$ cat config.mk
export PLATFORM = ihp-sg13g2
export DESIGN_NAME = tnn_popcount_neuron
export DESIGN_NICKNAME = d
export VERILOG_FILES = /design/src/rtl/tnn_popcount_neuron.sv
export SDC_FILE = /design/constraint.sdc
export NUM_CORES = 1
export LEC_CHECK = 0
export BUFFER_PORTS_ARGS = -buffer_cell sg13g2_buf_4
export CAP_MARGIN = 10
export CORE_MARGIN = 25
export CORE_UTILIZATION = 45
export DETAILED_ROUTE_END_ITERATION = 10
export PLACE_DENSITY = 0.62
export SLEW_MARGIN = 10
export SYNTH_ARGS = -nofsm -noshare
export SYNTH_HDL_FRONTEND = slang
export SYNTH_SLANG_ARGS = --single-unit
$ cat constraint.sdc
create_clock -name clk -period 6.2 [get_ports clk]
set_clock_uncertainty 0.05 [all_clocks]
set_input_delay 0.93 -clock clk [delete_from_list [all_inputs] [get_ports clk]]
set_output_delay 0.93 -clock clk [all_outputs]
set_load 0.005 [all_outputs]
$ cat src/rtl/tnn_popcount_neuron.sv
// tnn_popcount_neuron
// Ternary-neuron back end: accumulates (pos_cnt - neg_cnt) over a multi-beat
// frame, closes the frame on in_last or on the beat limit, and registers a
// thresholded ternary activation behind a valid/ready output handshake.
// Optional build macro: TNN_ACC_SAT_EN selects a saturating accumulator and
// enables the sticky out_sat flag; otherwise the accumulator wraps.
module tnn_popcount_neuron #(
   parameter int ACC_W     = 10,
   parameter int MAX_BEATS = 16
) (
   input  logic             clk,
   input  logic             rst,
   input  logic             in_valid,
   output logic             in_ready,
   input  logic [4:0]       pos_cnt,
   input  logic [4:0]       neg_cnt,
   input  logic             in_last,
   input  logic [ACC_W-1:0] thr_hi,
   input  logic [ACC_W-1:0] thr_lo,
   output logic             out_valid,
   input  logic             out_ready,
   output logic [1:0]       out_act,
   output logic [ACC_W-1:0] out_acc,
   output logic             out_ovf,
   output logic             out_sat
);

   localparam int              CNT_W   = 8;
   localparam logic [CNT_W-1:0] MAX_CNT = CNT_W'(MAX_BEATS);
`ifdef TNN_ACC_SAT_EN
   localparam logic SAT_EN = 1'b1;
`else
   localparam logic SAT_EN = 1'b0;
`endif

   typedef enum logic [1:0] {
      ST_IDLE = 2'd0,
      ST_ACC  = 2'd1,
      ST_OUT  = 2'd2
   } state_t;

   // Most negative / most positive representable accumulator value.
   function automatic logic [ACC_W-1:0] sat_limit(input logic negative);
      if (negative) begin
         return {1'b1, {(ACC_W-1){1'b0}}};
      end else begin
         return {1'b0, {(ACC_W-1){1'b1}}};
      end
   endfunction

   state_t             state_q, state_d;
   logic               in_ready_q;
   logic [ACC_W-1:0]   acc_q;
   logic [CNT_W-1:0]   cnt_q;
   logic               sat_q;
   logic               out_valid_q;
   logic [1:0]         out_act_q;
   logic [ACC_W-1:0]   out_acc_q;
   logic               out_ovf_q;
   logic               out_sat_q;

   logic               accept_s;
   logic               close_s;
   logic               hit_max_s;
   logic               ovf_close_s;
   logic [5:0]         delta_s;
   logic [ACC_W:0]     sum_s;
   logic               sum_ovf_s;
   logic               clamp_s;
   logic [ACC_W-1:0]   acc_next_s;
   logic [CNT_W-1:0]   cnt_next_s;
   logic [1:0]         act_s;

   assign accept_s    = in_valid & in_ready_q;
   assign cnt_next_s  = cnt_q + 8'd1;
   assign hit_max_s   = (cnt_next_s == MAX_CNT);
   assign close_s     = accept_s & (in_last | hit_max_s);
   assign ovf_close_s = hit_max_s & ~in_last;

   // Beat delta and one-bit-wider sum so overflow is visible as a sign mismatch.
   always_comb begin
      delta_s    = {1'b0, pos_cnt} - {1'b0, neg_cnt};
      sum_s      = {acc_q[ACC_W-1], acc_q} + {{(ACC_W-5){delta_s[5]}}, delta_s};
      sum_ovf_s  = sum_s[ACC_W] ^ sum_s[ACC_W-1];
      clamp_s    = SAT_EN & sum_ovf_s;
      acc_next_s = sum_s[ACC_W-1:0];
      if (clamp_s) begin
         acc_next_s = sat_limit(sum_s[ACC_W]);
      end else begin
         acc_next_s = sum_s[ACC_W-1:0];
      end
   end

   // Ternary threshold compare; +1 is tested first so it wins on inverted thresholds.
   always_comb begin
      act_s = 2'b00;
      if ($signed(acc_next_s) > $signed(thr_hi)) begin
         act_s = 2'b01;
      end else if ($signed(acc_next_s) < $signed(thr_lo)) begin
         act_s = 2'b11;
      end else begin
         act_s = 2'b00;
      end
   end

   // Next-state logic: IDLE -> ACC, ACC -> OUT on closing beat, OUT -> ACC on handshake.
   always_comb begin
      state_d = state_q;
      case (state_q)
         ST_IDLE: begin
            state_d = ST_ACC;
         end
         ST_ACC: begin
            if (close_s) begin
               state_d = ST_OUT;
            end else begin
               state_d = ST_ACC;
            end
         end
         ST_OUT: begin
            if (out_valid_q && out_ready) begin
               state_d = ST_ACC;
            end else begin
               state_d = ST_OUT;
            end
         end
         default: begin
            state_d = ST_IDLE;
         end
      endcase
   end

   // State register and registered in_ready (high exactly while in ACC).
   always_ff @(posedge clk or posedge rst) begin
      if (rst) begin
         state_q    <= ST_IDLE;
         in_ready_q <= 1'b0;
      end else begin
         state_q    <= state_d;
         in_ready_q <= (state_d == ST_ACC);
      end
   end

   // Frame accumulation, result capture on the closing beat, clear on handshake.
   always_ff @(posedge clk or posedge rst) begin
      if (rst) begin
         acc_q       <= {ACC_W{1'b0}};
         cnt_q       <= {CNT_W{1'b0}};
         sat_q       <= 1'b0;
         out_valid_q <= 1'b0;
         out_act_q   <= 2'b00;
         out_acc_q   <= {ACC_W{1'b0}};
         out_ovf_q   <= 1'b0;
         out_sat_q   <= 1'b0;
      end else begin
         if (close_s) begin
            acc_q       <= {ACC_W{1'b0}};
            cnt_q       <= {CNT_W{1'b0}};
            sat_q       <= 1'b0;
            out_valid_q <= 1'b1;
            out_act_q   <= act_s;
            out_acc_q   <= acc_next_s;
            out_ovf_q   <= ovf_close_s;
            out_sat_q   <= sat_q | clamp_s;
         end else if (accept_s) begin
            acc_q <= acc_next_s;
            cnt_q <= cnt_next_s;
            sat_q <= sat_q | clamp_s;
         end else if (out_valid_q && out_ready) begin
            out_valid_q <= 1'b0;
            out_sat_q   <= 1'b0;
         end
      end
   end

   assign in_ready  = in_ready_q;
   assign out_valid = out_valid_q;
   assign out_act   = out_act_q;
   assign out_acc   = out_acc_q;
   assign out_ovf   = out_ovf_q;
   assign out_sat   = out_sat_q;

endmodule
# [Word level (Yosys, flattened, before mapping)]
# Cells that the tools add are included.
[word_totals] register_bits=37 input_bits=35 output_inout_bits=16 word_cells=44
[op_classes] n_addsub=3 order_cmp=2 n_eq_ne=5 muxes=14 bitwise=5 reduce_logical=5
[op_table] operator="2-to-1 mux 10 bit" n=2
[op_table] operator="2-to-1 mux 8 bit" n=2
[op_table] operator="adder 10 x 6 -> 10 bit" n=1
[op_table] operator="greater-than comparator 10 bit" n=1
[op_table] operator="< comparator 10 bit" n=1
[op_table] operator="adder 8 x 1 -> 8 bit, second input constant" n=1
[op_table] operator="equality test 8 x 5 -> 1 bit, second input constant" n=1
[op_table] operator="2-to-1 mux 2 bit" n=4
[op_table] operator="one-hot mux 2 bit (3 select lines)" n=1
[op_table] operator="subtractor 5 x 5 -> 6 bit" n=1
[op_table] operator="2-to-1 mux 1 bit" n=5
[op_table] operator="equality test 2 x 1 -> 1 bit, second input constant" n=2
[op_table] operator="nonzero test 2 bit" n=2
[op_table] operator="AND 1 bit" n=3
[op_table] operator="equality test 2 bit, second input constant" n=1
[op_table] operator="zero test 2 bit" n=1
[op_table] operator="!= test 2 x 1 -> 1 bit, second input constant" n=1
[op_table] operator="AND reduction 2 bit" n=1
[op_table] operator="logical AND 1 bit" n=1
[op_table] operator="inverter 1 bit" n=1
[op_table] operator="bitwise OR 1 bit" n=1

# [Longest topological paths before layout]
# Gate-level depths: netlist of the first run.
[logic_depth] word_depth=7 depth_mapped=15 ltp_nobuf=13

# [Worst setup path after synthesis of the first run]
# OpenSTA, ideal clock, no wires.
[synth_timing] kind="in2reg" start="in pos_cnt[0]" end="reg out_act_q[1], in the netlist out_act[1]" setup_time_ps=125 arrival_ps=2924 setup_slack_ps=3101 path_stages=13 n_path_buf=0 path_cell_list="nand2b_2 -> a221oi_1 -> nor3_2 -> mux2_1 -> nand3_1 -> and4_1 -> or4_1 -> xnor2_1 -> and3_1 -> a221oi_1 -> a221oi_1 -> nor4_2 -> o21ai_1"
[synth_via] elab_chain_cells=5
[synth_rtl] element="start, declared" line="15" source="input logic [4:0] pos_cnt,"
[synth_rtl] element="subtractor 5 x 5 -> 6 bit (*)" line="82" source="delta_s = {1'b0, pos_cnt} - {1'b0, neg_cnt};"
[synth_rtl] element="adder 10 x 6 -> 10 bit (*)" line="83" source="sum_s = {acc_q[ACC_W-1], acc_q} + {{(ACC_W-5){delta_s[5]}}, delta_s};"
[synth_rtl] element="< comparator 10 bit" line="99" source="end else if ($signed(acc_next_s) < $signed(thr_lo)) begin"
[synth_rtl] element="2-to-1 mux 2 bit" line="99"
[synth_rtl] element="2-to-1 mux 2 bit (*)" line="97" source="if ($signed(acc_next_s) > $signed(thr_hi)) begin"
[synth_rtl] element="end signal, assigned" line="161" source="out_act_q <= act_s;"
[synth_rtl] element="end, declared" line="57" source="logic [1:0] out_act_q;"
# Every way passes the cells marked *; elsewhere a longest branch is shown, timed or not.
# A chain may end at the register's enable or synchronous reset.

# [Worst setup path in the final report of the first run]
# Same ends and word-level chain as after synthesis.

==> flow_metrics.tcl, run 1 <==
set metrics [dict create \
    outcome "finished, final reports clean" \
    dp_cells 412 \
    cts_max_level 3 \
    areaGrowthSynthToFinish_pct 16.53 \
    period_minus_slack_ns 3.317 \
    worst_hold_startpoint "out_acc[7]$_DFFE_PP0P_" \
    cp-end-kind "flop" \
    cts.repair.resized 0 \
    routed_wirelength_um 10610 \
    dp_hpwl_um 8574 \
    crit_buf_inv 1 \
    startpoint "pos_cnt[0]" \
    numCtsBuffers 9 \
    holdBufCountCts 0 \
    fin_util 0.5391 \
    netlist_instances 362 \
    arrival_ns 3.37 \
    start_util 0.4626 \
    first_global_vias 2796 \
    timing.fmax_mhz 301.5 \
    fin_nets 458 \
    avgRoutedWirePerCell_um 24.85 \
    grt_pass1_wl_um 17240 \
    cts.sinks 34 \
    drv_fanout 0 \
    drive_above_1_share 0.1639 \
    hold_path_depth 2 \
    reg2reg_depth 14 \
    hold_path_class "flop to flop" \
    syn_avg_cell_area_um2 13.52 \
    pre_cts_ws_ns 2.672 \
    coreArea_um2 10580 \
    finalSetupViolCount 0 \
    clk_latency_ns 0.22 \
    setup_ws_ns 2.883 \
    ys_ff_latch 34 \
    syn_area_um2 4895 \
    tap_cells 0 \
    die_h_um 154.3 \
    gr-usage-all-layers 0.06301 \
    antenna_cells 0 \
    timing.critical_path.mode_cell "a221oi_1" \
    dpl-instance-area_um2 5541 \
    crit-reg2reg-launch "acc_q[0]$_DFFE_PP0P_" \
    dr.first_iter.drc_count 224 \
    num_io_pins 51 \
    ir_drop_mv 1.386 \
    worst_pin_slew_ns 0.3413 \
    synth.distinct_cells 40 \
    die_area_um2 23810 \
    crit_fanout 8 \
    r2r_slack_ns 3.53 \
    cp_top_family "simple AND/OR/NAND/NOR gates" \
    io_buffer_count 49 \
    cellPowerDensity_nw_per_um2 176.1 \
    path_clk_slew_ns 0.04 \
    cp_slowest_stage_delay_ns 0.32 \
    regToRegEndpoint "out_act[1]$_DFFE_PP0P_" \
    avgViaCountPerCell 6.480 \
    finalWeightedCongestion 0.5170 \
    start_kind "primary input" \
    antenna_found_initial 0 \
    post-cts-setup-buffers 0 \
    hold_end "out_acc[7]$_DFFE_PP0P_" \
    rsz0062_at_grt "no" \
    slowest_stage "a221oi_1" \
    yosys_warnings 1 \
    yosysSeqAreaShare 0.3403 \
    design_area_um2 5704 \
    synth_fp_nets 397 \
    ant_nets 0 \
    grt_max_degree 9 \
    cts-root-buf "buf_4" \
    relSlewSlack 0.8639 \
    timing.final.crit_share 0.5350 \
    max-cap-violations 0 \
    cp_cell_sequence "buf_4, nand2b_2, a221oi_1, nor3_2, mux2_1, nand3_1, and4_1, or4_1, xnor2_1, and3_1, a221oi_1, a221oi_1, nor4_2, o21ai_1" \
    clockBufferDepth 2 \
    cts_tree "done" \
    via_count 2767 \
    slew_viol_final 0 \
    grt-ovfl-total 0 \
    p_leak_nw 331.0 \
    criticalPathCategory "primary input to flop" \
    num_rows 27 \
    worstPathRequired_ns 6.25 \
    timing.setup.tns_ns 0 \
    synthFlopType "dfrbpq_1" \
    hold_viol_final 0 \
    final_cells 427 \
    drc 0 \
    drt-pass1-iter-count 6 \
    die_x_um 154.3 \
]
## worst max path at each step
| stage | cells after the start | slack (ns) | endpoint |
|---|---|---|---|
| 2_1_floorplan | 13 | 3.10 | out_act[1]$_DFFE_PP0P_ |
| 3_3_place_gp | 14 | 2.74 | out_act[1]$_DFFE_PP0P_ |
| 3_5_place_dp | 14 | 2.67 | out_act[1]$_DFFE_PP0P_ |
| 4_1_cts | 14 | 2.91 | out_act[1]$_DFFE_PP0P_ |
| 5_1_grt | 13 | 2.55 | out_act[1]$_DFFE_PP0P_ |
| 6_report | 14 | 2.88 | out_act[1]$_DFFE_PP0P_ |
## report_power, final
part | switching (mW) | internal, mW | total [mW]
sequential | 0.0440 | 0.402 | 0.446
combinational | 0.259 | 0.189 | 0.448
clock | 0.0548 | 0.0560 | 0.111
total | 0.357 | 0.647 | 1.00
## layout by cell type, fill, tap and decap left out, types with 3 or more instances in the layout
master	Yosys	layout
buf_4	5	58
o21ai_1	56	56
nand2_1	46	46
dfrbpq_1	34	34
inv_1	19	25
a21oi_1	25	25
nor2_1	22	22
xnor2_1	15	15
buf_1	5	15
nand2b_1	14	14
a221oi_1	13	13
and2_1	12	12
nand3_1	12	12
nor3_1	11	11
a22oi_1	9	9
xor2_1	8	8
a21o_1	8	8
nor4_1	7	7
nor2b_1	7	7
or2_1	5	5
nor4_2	3	3
or4_1	3	3
## metal layers
| metal | wire length [µm] | track usage | part of all wire | up-vias |
|---|---|---|---|---|
| Metal1 | - | - | - | 1433 |
| Metal2 | 5443 | 0.1577 | 0.51 | 1263 |
| Metal3 | 4859 | 0.1001 | 0.46 | 71 |
| Metal4 | 308 | 0.0007657 | 0.029 | 0 |
| Metal5 | 0 | 0 | 0 | - |
## per-stage QoR
stage                     hold slack [ns]  total power [mW]
after detailed placement           0.2302            0.8992
after CTS                          0.2421             1.011
final                              0.2377             1.005
after global placement             0.2245            0.8927
after floorplan                    0.2189            0.7517
after global routing               0.2523             1.084
## registers in the layout, summed over array words and instances, names as in the netlist
register / flops
acc_q: 10
out_ovf: 1
out_acc: 10
in_ready: 1
state_q: 1
out_act: 2
cnt_q: 8
out_valid: 1
## worst register-to-register path, stage delays in order (launching register included)
cell and delay (ns):
dfrbpq_1 0.21, buf_1 0.13, inv_1 0.14, a22oi_1 0.10, a221oi_1 0.22, a21o_1 0.21, nand3_1 0.24, and4_1 0.17
or4_1 0.24, xnor2_1 0.19, and3_1 0.13, a221oi_1 0.12, a221oi_1 0.13, nor4_2 0.19, o21ai_1 0.09
## cells in the mapped netlist (all sizes together), types with 9 or more instances
| library cell | instances | area [µm²] |
|---|---|---|
| a21oi | 26 | 241.3 |
| a221oi | 13 | 188.7 |
| a22oi | 9 | 97.64 |
| and2 | 12 | 108.9 |
| buf | 14 | 174.2 |
| dfrbpq | 34 | 1666 |
| inv | 19 | 103.4 |
| nand2 | 47 | 344.7 |
| nand2b | 15 | 141.5 |
| nand3 | 12 | 108.9 |
| nor2 | 23 | 170.6 |
| nor3 | 12 | 116.1 |
| nor4 | 10 | 141.5 |
| o21ai | 56 | 508.0 |
| xnor2 | 15 | 217.7 |
## kinds of logic after synthesis
family | synth area share
compound gates | 0.2323
xor+xnor | 0.06820
buf+inv | 0.05671
flops | 0.3403
mux | 0.01149
other cells | 0.001483
simple gates | 0.2895
## layout make-up
cell class | count | area, µm²
fillers | 636 | 4877
tie cells | 1 | 7.258
repair buffers | 64 | 820.1
multi-input cells | 294 | 2945
clock inverters | 6 | 32.66
clock buffers | 9 | 130.6
inverters | 19 | 103.4
flip-flops and latches | 34 | 1666
(Power assumes the default switching activity.)
==> run 2, diff against run 1 <==
- PLACE_DENSITY: 0.62 -> 0.65
- clock period: 6.2 -> 2.9 ns (I/O delays scaled with it)
==> run 2 against run 1 <==
  * Setup slack got worse by 2.6 ns
  * Register-to-register slack worse by 3.1 ns
  * Via count grew 2.1%
  * Wire length shrank 2.3%
  * Clock-buffer cell count is the same
  * Utilization grew 1.4 points
  * Global-route usage is 0.22 points lower
  * First-iteration DRC count shrank 26%
  * Combinational power grew 130%
  * Cell area increased by 2.6%
  * Sequential share of layout area decreased by 0.73 points
  * Largest power group unchanged
==> flow_metrics.tcl, run 2 (synthesis gave the netlist of run 1 again) <==
set metrics [dict create \
    pre_cts_ws_ns 0.0003371 \
    criticalPathCategory "primary input to flop" \
    arrival_ns 2.66 \
    cp_slowest_stage_delay_ns 0.17 \
    combPwrFrac 0.460 \
    via_count 2826 \
    avgRoutedWirePerCell_um 23.30 \
    crit-reg2reg-launch "acc_q[0]$_DFFE_PP0P_" \
    path_clk_slew_ns 0.04 \
    crit_buf_inv 5 \
    die_area_um2 23810 \
    clkPwrFrac 0.106 \
    crit_fanout 8 \
    antenna_found_initial 0 \
    timing.setup.tns_ns 0 \
    cts_tree "done" \
    grt_max_degree 9 \
    slowest_stage "nor4_1" \
    drive_above_1_share 0.1596 \
    cellPowerDensity_nw_per_um2 375.4 \
    start_kind "primary input" \
    fin_nets 476 \
    regToRegEndpoint "out_act[1]$_DFFE_PP0P_" \
    timing.final.crit_share 0.9006 \
    first_global_vias 2765 \
    power.switching_mw 0.7600 \
    p_seq_frac 0.434 \
    numCtsBuffers 9 \
    totalPowerFinal_mw 2.197 \
    worst_pin_slew_ns 0.3239 \
    cts.repair.resized 0 \
    layout_commonest_cell "buf_4" \
    die_h_um 154.3 \
    power.share.switching 0.3460 \
    timing.fmax_mhz 382.9 \
    hold_path_class "flop to flop" \
    p_leak_nw 329.9 \
    routed-wl-metal3_um 4613 \
    layout_common_cells "58 x buf_4, 56 x o21ai_1, 46 x nand2_1" \
    slew_viol_final 0 \
    cp_cell_sequence "buf_4, nand2b_2, a221oi_1, buf_1, nor4_1, or4_1, buf_1, buf_1, nand3_1, a21oi_1, nand3_1, and2_1, xor2_1, buf_8, nor4_1, a21oi_1, a21o_1, o21ai_1" \
    grt-ovfl-total 0 \
    ir_drop_mv 3.167 \
    drt-pass1-iter-count 4 \
    cts.sinks 34 \
    fin_util 0.5530 \
    outcome "finished, final reports clean" \
    cp_top_family "simple AND/OR/NAND/NOR gates" \
    hold_viol_final 0 \
    worstPathRequired_ns 2.95 \
    finalWeightedCongestion 0.5170 \
    start_util 0.4626 \
    gr-usage-all-layers 0.06084 \
    dr.max_layer_used "Metal5" \
    drv_fanout 0 \
    die_x_um 154.3 \
    cts-root-buf "buf_4" \
    holdWs_ns 0.2360 \
    rsz0062_at_grt "no" \
    hold_end "out_acc[9]$_DFFE_PP0P_" \
    finalSetupViolCount 0 \
    worst_hold_startpoint "out_acc[9]$_DFFE_PP0P_" \
    reg2reg_depth 13 \
    tap_cells 0 \
    antenna_cells 0 \
    cts_max_level 3 \
    power.internal_mw 1.436 \
    num_rows 27 \
    max-cap-violations 0 \
    r2r_slack_ns 0.41 \
    cp-end-kind "flop" \
    grt_pass1_wl_um 16860 \
    avgViaCountPerCell 6.351 \
    num_io_pins 51 \
    metal2Wirelength_um 5427 \
    coreArea_um2 10580 \
    drc 0 \
    routed_wirelength_um 10370 \
    period_minus_slack_ns 2.612 \
    clk_latency_ns 0.22 \
    io_buffer_count 49 \
    hold_path_depth 2 \
    clockBufferDepth 2 \
    areaGrowthSynthToFinish_pct 19.53 \
    setup_ws_ns 0.2884 \
    relSlewSlack 0.8708 \
    timing.critical_path.mode_cell "buf_1" \
    dp_hpwl_um 8613 \
    dr_wl_metal4_um 324 \
    dr.first_iter.drc_count 165 \
    ant_nets 0 \
]
## run 2: changes by cell type in the layout (fill, tap and decap cells not counted), sizes merged
cell,before,now
buf,73,91
## run 2: what timing repair did
| action | in CTS | in global routing |
|---|---|---|
| setup endpoints to repair | 0 | 2 |
| setup buffers | 0 | 2 |
| hold buffers | 0 | 0 |
## run 2: through the flow
stage          instances  instance area [µm²]
6_report             445                 5851
2_1_floorplan        362                 4895
3_3_place_gp         428                 5657
4_1_cts              443                 5821
3_5_place_dp         428                 5657
5_1_grt              445                 5851
## run 2: power groups by stage
stage | clock (mW) | combinational [mW] | sequential (mW)
after floorplan | 0 | 0.674 | 0.933
after global placement | 0 | 0.965 | 0.963
after detailed placement | 0 | 0.983 | 0.963
after CTS | 0.239 | 0.989 | 0.957
after global routing | 0.258 | 1.14 | 0.975
final | 0.233 | 1.01 | 0.954
## run 2: cell type report
cell class,count,area [µm²]
multi-input combinational,294,2945
fill,606,4730
timing repair buffer,82,967.1
tie,1,7.258
sequential,34,1666
clock inverter,6,32.66
inverter,19,103.4
clock buffer,9,130.6
## run 2: worst reg2reg max path, stage delays in order, from the launching register on
cell and delay (ns):
dfrbpq_1 0.23, inv_1 0.14, a22oi_1 0.10, a221oi_1 0.25
a21o_1 0.22, a21o_1 0.21, a21oi_1 0.09, or4_1 0.23
xnor2_1 0.19, and3_1 0.13, a221oi_1 0.12, a221oi_1 0.13
nor4_2 0.18, o21ai_1 0.09
## run 2: worst max-delay path by stage
stage          startpoint                      to  cells after the start
6_report       pos_cnt[0]  out_act[1]$_DFFE_PP0P_                     18
3_5_place_dp   pos_cnt[0]  out_act[1]$_DFFE_PP0P_                     16
3_3_place_gp   pos_cnt[0]  out_act[1]$_DFFE_PP0P_                     17
5_1_grt        pos_cnt[0]  out_act[1]$_DFFE_PP0P_                     18
4_1_cts        pos_cnt[0]  out_act[1]$_DFFE_PP0P_                     16
2_1_floorplan  pos_cnt[0]  out_act[1]$_DFFE_PP0P_                     13
## run 2: metal layers
layer | vias to the layer above | GRT usage
Metal1 | 1472 | -
Metal2 | 1298 | 0.1572
Metal3 | 54 | 0.09350
Metal4 | 2 | 0
Metal5 | - | 0
==> run 3, diff against run 2 <==
- BUFFER_PORTS_ARGS: -buffer_cell sg13g2_buf_4 -> default
- CORE_ASPECT_RATIO: default -> 0.8
- DONT_BUFFER_PORTS: default -> 1
- PLACE_DENSITY: 0.65 -> 0.59
==> run 3 against run 2 <==
  * Power shrank 7.1%
  * Hold slack lost 0.0068 ns
  * Critical path depth shrank 5
  * Setup slack lost 0.054 ns
  * Critical endpoint unchanged
  * Cell area shrank 14%
  * Sequential power grew 0.9%
  * Non-clock buffer count shrank 61
  * Register-to-register slack lost 0.13 ns
  * Combinational power shrank 17%
  * Largest cell class unchanged
  * Largest power group is now registers
  * Wire length shrank 3.1%
  * Final cell count shrank 14%
  * Global-route usage shrank 0.30 points
==> flow_metrics.tcl, run 3 (synthesis gave the netlist of run 1 again) <==
set metrics [dict create \
    io_buffer_count 0 \
    criticalPathCategory "primary input to flop" \
    avgRoutedWirePerCell_um 26.17 \
    clockBufferDepth 2 \
    relSlewSlack 0.8736 \
    num_io_pins 51 \
    power.internal_mw 1.306 \
    p_leak_nw 359.7 \
    die_x_um 166.6 \
    drive_above_1_share 0.05990 \
    worst_pin_slew_ns 0.3168 \
    cp_cell_sequence "nand2b_2, nor3_1, nor3_2, mux2_1, nand3_1, and4_1, or4_1, xnor2_1, and3_1, a221oi_1, a221oi_1, nor4_2, o21ai_1" \
    fin_nets 415 \
    drv_fanout 0 \
    setup_ws_ns 0.2347 \
    cts.sinks 34 \
    drt-pass1-iter-count 4 \
    drc 0 \
    start_util 0.4645 \
    cellPowerDensity_nw_per_um2 404.8 \
    routed_wirelength_um 10050 \
    die_h_um 143.3 \
    antenna_found_initial 0 \
    finalSetupViolCount 0 \
    slowest_stage "nor3_1" \
    period_minus_slack_ns 2.665 \
    cts_tree "done" \
    holdBufCountCts 0 \
    slew_viol_final 0 \
    p_seq_frac 0.472 \
    cp_slowest_stage_delay_ns 0.28 \
    power.switching_mw 0.7340 \
    die_area_um2 23870 \
    outcome "finished, final reports clean" \
    seqCellArea_um2 1666 \
    hold_path_class "primary input to flop" \
    path_clk_slew_ns 0.04 \
    grt_pass1_wl_um 15990 \
    grt_max_degree 9 \
    cts_max_level 3 \
    antenna_cells 0 \
    combPwrFrac 0.412 \
    timing.fmax_mhz 375.2 \
    pre_cts_ws_ns 0.02779 \
    totalPowerFinal_mw 2.040 \
    dp_hpwl_um 8162 \
    ir_drop_mv 3.174 \
    avgViaCountPerCell 6.654 \
    gr-usage-all-layers 0.05786 \
    numCtsBuffers 9 \
    grt-ovfl-total 0 \
    post-cts-setup-buffers 0 \
    coreArea_um2 10540 \
    num_rows 24 \
    timing.final.crit_share 0.9191 \
    first_global_vias 2532 \
    areaGrowthSynthToFinish_pct 2.965 \
    layout_common_cells "56 x o21ai_1, 46 x nand2_1, 34 x dfrbpq_1" \
    timing.setup.tns_ns 0 \
    power.share.switching 0.3598 \
    worstPathRequired_ns 2.95 \
    ant_nets 0 \
    hold_viol_final 0 \
    crit_fanout 8 \
    dr.first_iter.drc_count 194 \
    cp-end-kind "flop" \
    via_count 2555 \
    arrival_ns 2.72 \
    clk_latency_ns 0.23 \
    max-cap-violations 0 \
    rsz0062_at_grt "no" \
    fillers 655 \
    clkPwrFrac 0.116 \
    layout_commonest_cell "o21ai_1" \
    cts.repair.resized 0 \
    cts-root-buf "buf_4" \
    start_kind "primary input" \
    timing.critical_path.mode_cell "a221oi_1" \
    multi_input_area_um2 2945 \
    finalWeightedCongestion 0.5078 \
    tap_cells 0 \
]
-- run 3: changes by cell type in the layout (fill, tap and decap cells not counted) --
cell | previous run | this run
buf_2 | 0 | 2
buf_1 | 32 | 19
buf_8 | 1 | 0
buf_4 | 58 | 9
-- run 3: metrics by stage --
step,std cells,cell area [µm²],util,hold WS (ns)
4_1_cts,384,5040,0.4783,0.2203
6_report,384,5040,0.4783,0.2292
5_1_grt,384,5040,0.4783,0.2149
2_1_floorplan,362,4895,-,0.2189
3_5_place_dp,369,4877,0.4628,0.2499
3_3_place_gp,369,4877,0.4628,0.2374
-- run 3: worst max-delay path, delay by kind of cell --
kind                      cells  cell delay, ns
and+or+nand+nor               8            1.48
xor gates and xnor gates      1            0.16
AOI/OAI and AO/OA             3            0.38
muxes                         1            0.25
-- run 3: final timing paths --
path                                          end  cells after the start                    from  slack, ns
min in group asynchronous    acc_q[2]$_DFFE_PP0P_                      1                     rst       0.42
min                           out_ovf$_DFFE_PP0P_                      1                 in_last       0.23
max in group asynchronous  out_acc[7]$_DFFE_PP0P_                      3                     rst       1.84
min reg2reg                out_acc[7]$_DFFE_PP0P_                      2  out_acc[7]$_DFFE_PP0P_       0.25
max reg2reg                out_act[1]$_DFFE_PP0P_                     13    acc_q[0]$_DFFE_PP0P_       0.28
max                        out_act[1]$_DFFE_PP0P_                     13              pos_cnt[0]       0.23
-- run 3: area by class of cell --
type                            count  share of cell area
Clock buffer                        9             0.02592
Clock inverter                      6            0.006479
Inverter                           19             0.02052
Multi-Input combinational cell    294              0.5842
Sequential cell                    34              0.3305
Tie cell                            1            0.001440
Timing Repair Buffer               21             0.03096
-- run 3: power groups by stage --
stage | Clock [mW] | Combinational, mW | Sequential (mW)
global placement | 0 | 0.820 | 0.975
global route | 0.262 | 0.949 | 0.988
floorplan | 0 | 0.674 | 0.933
detailed placement | 0 | 0.837 | 0.977
CTS | 0.242 | 0.841 | 0.971
finish | 0.236 | 0.841 | 0.963
-- run 3: routing by layer --
metal,up-vias,GRT usage,wire (µm)
Metal2,1167,0.1418,5093
Metal5,-,0,16
Metal3,40,0.09566,4721
Metal1,1346,-,-
Metal4,2,0,216
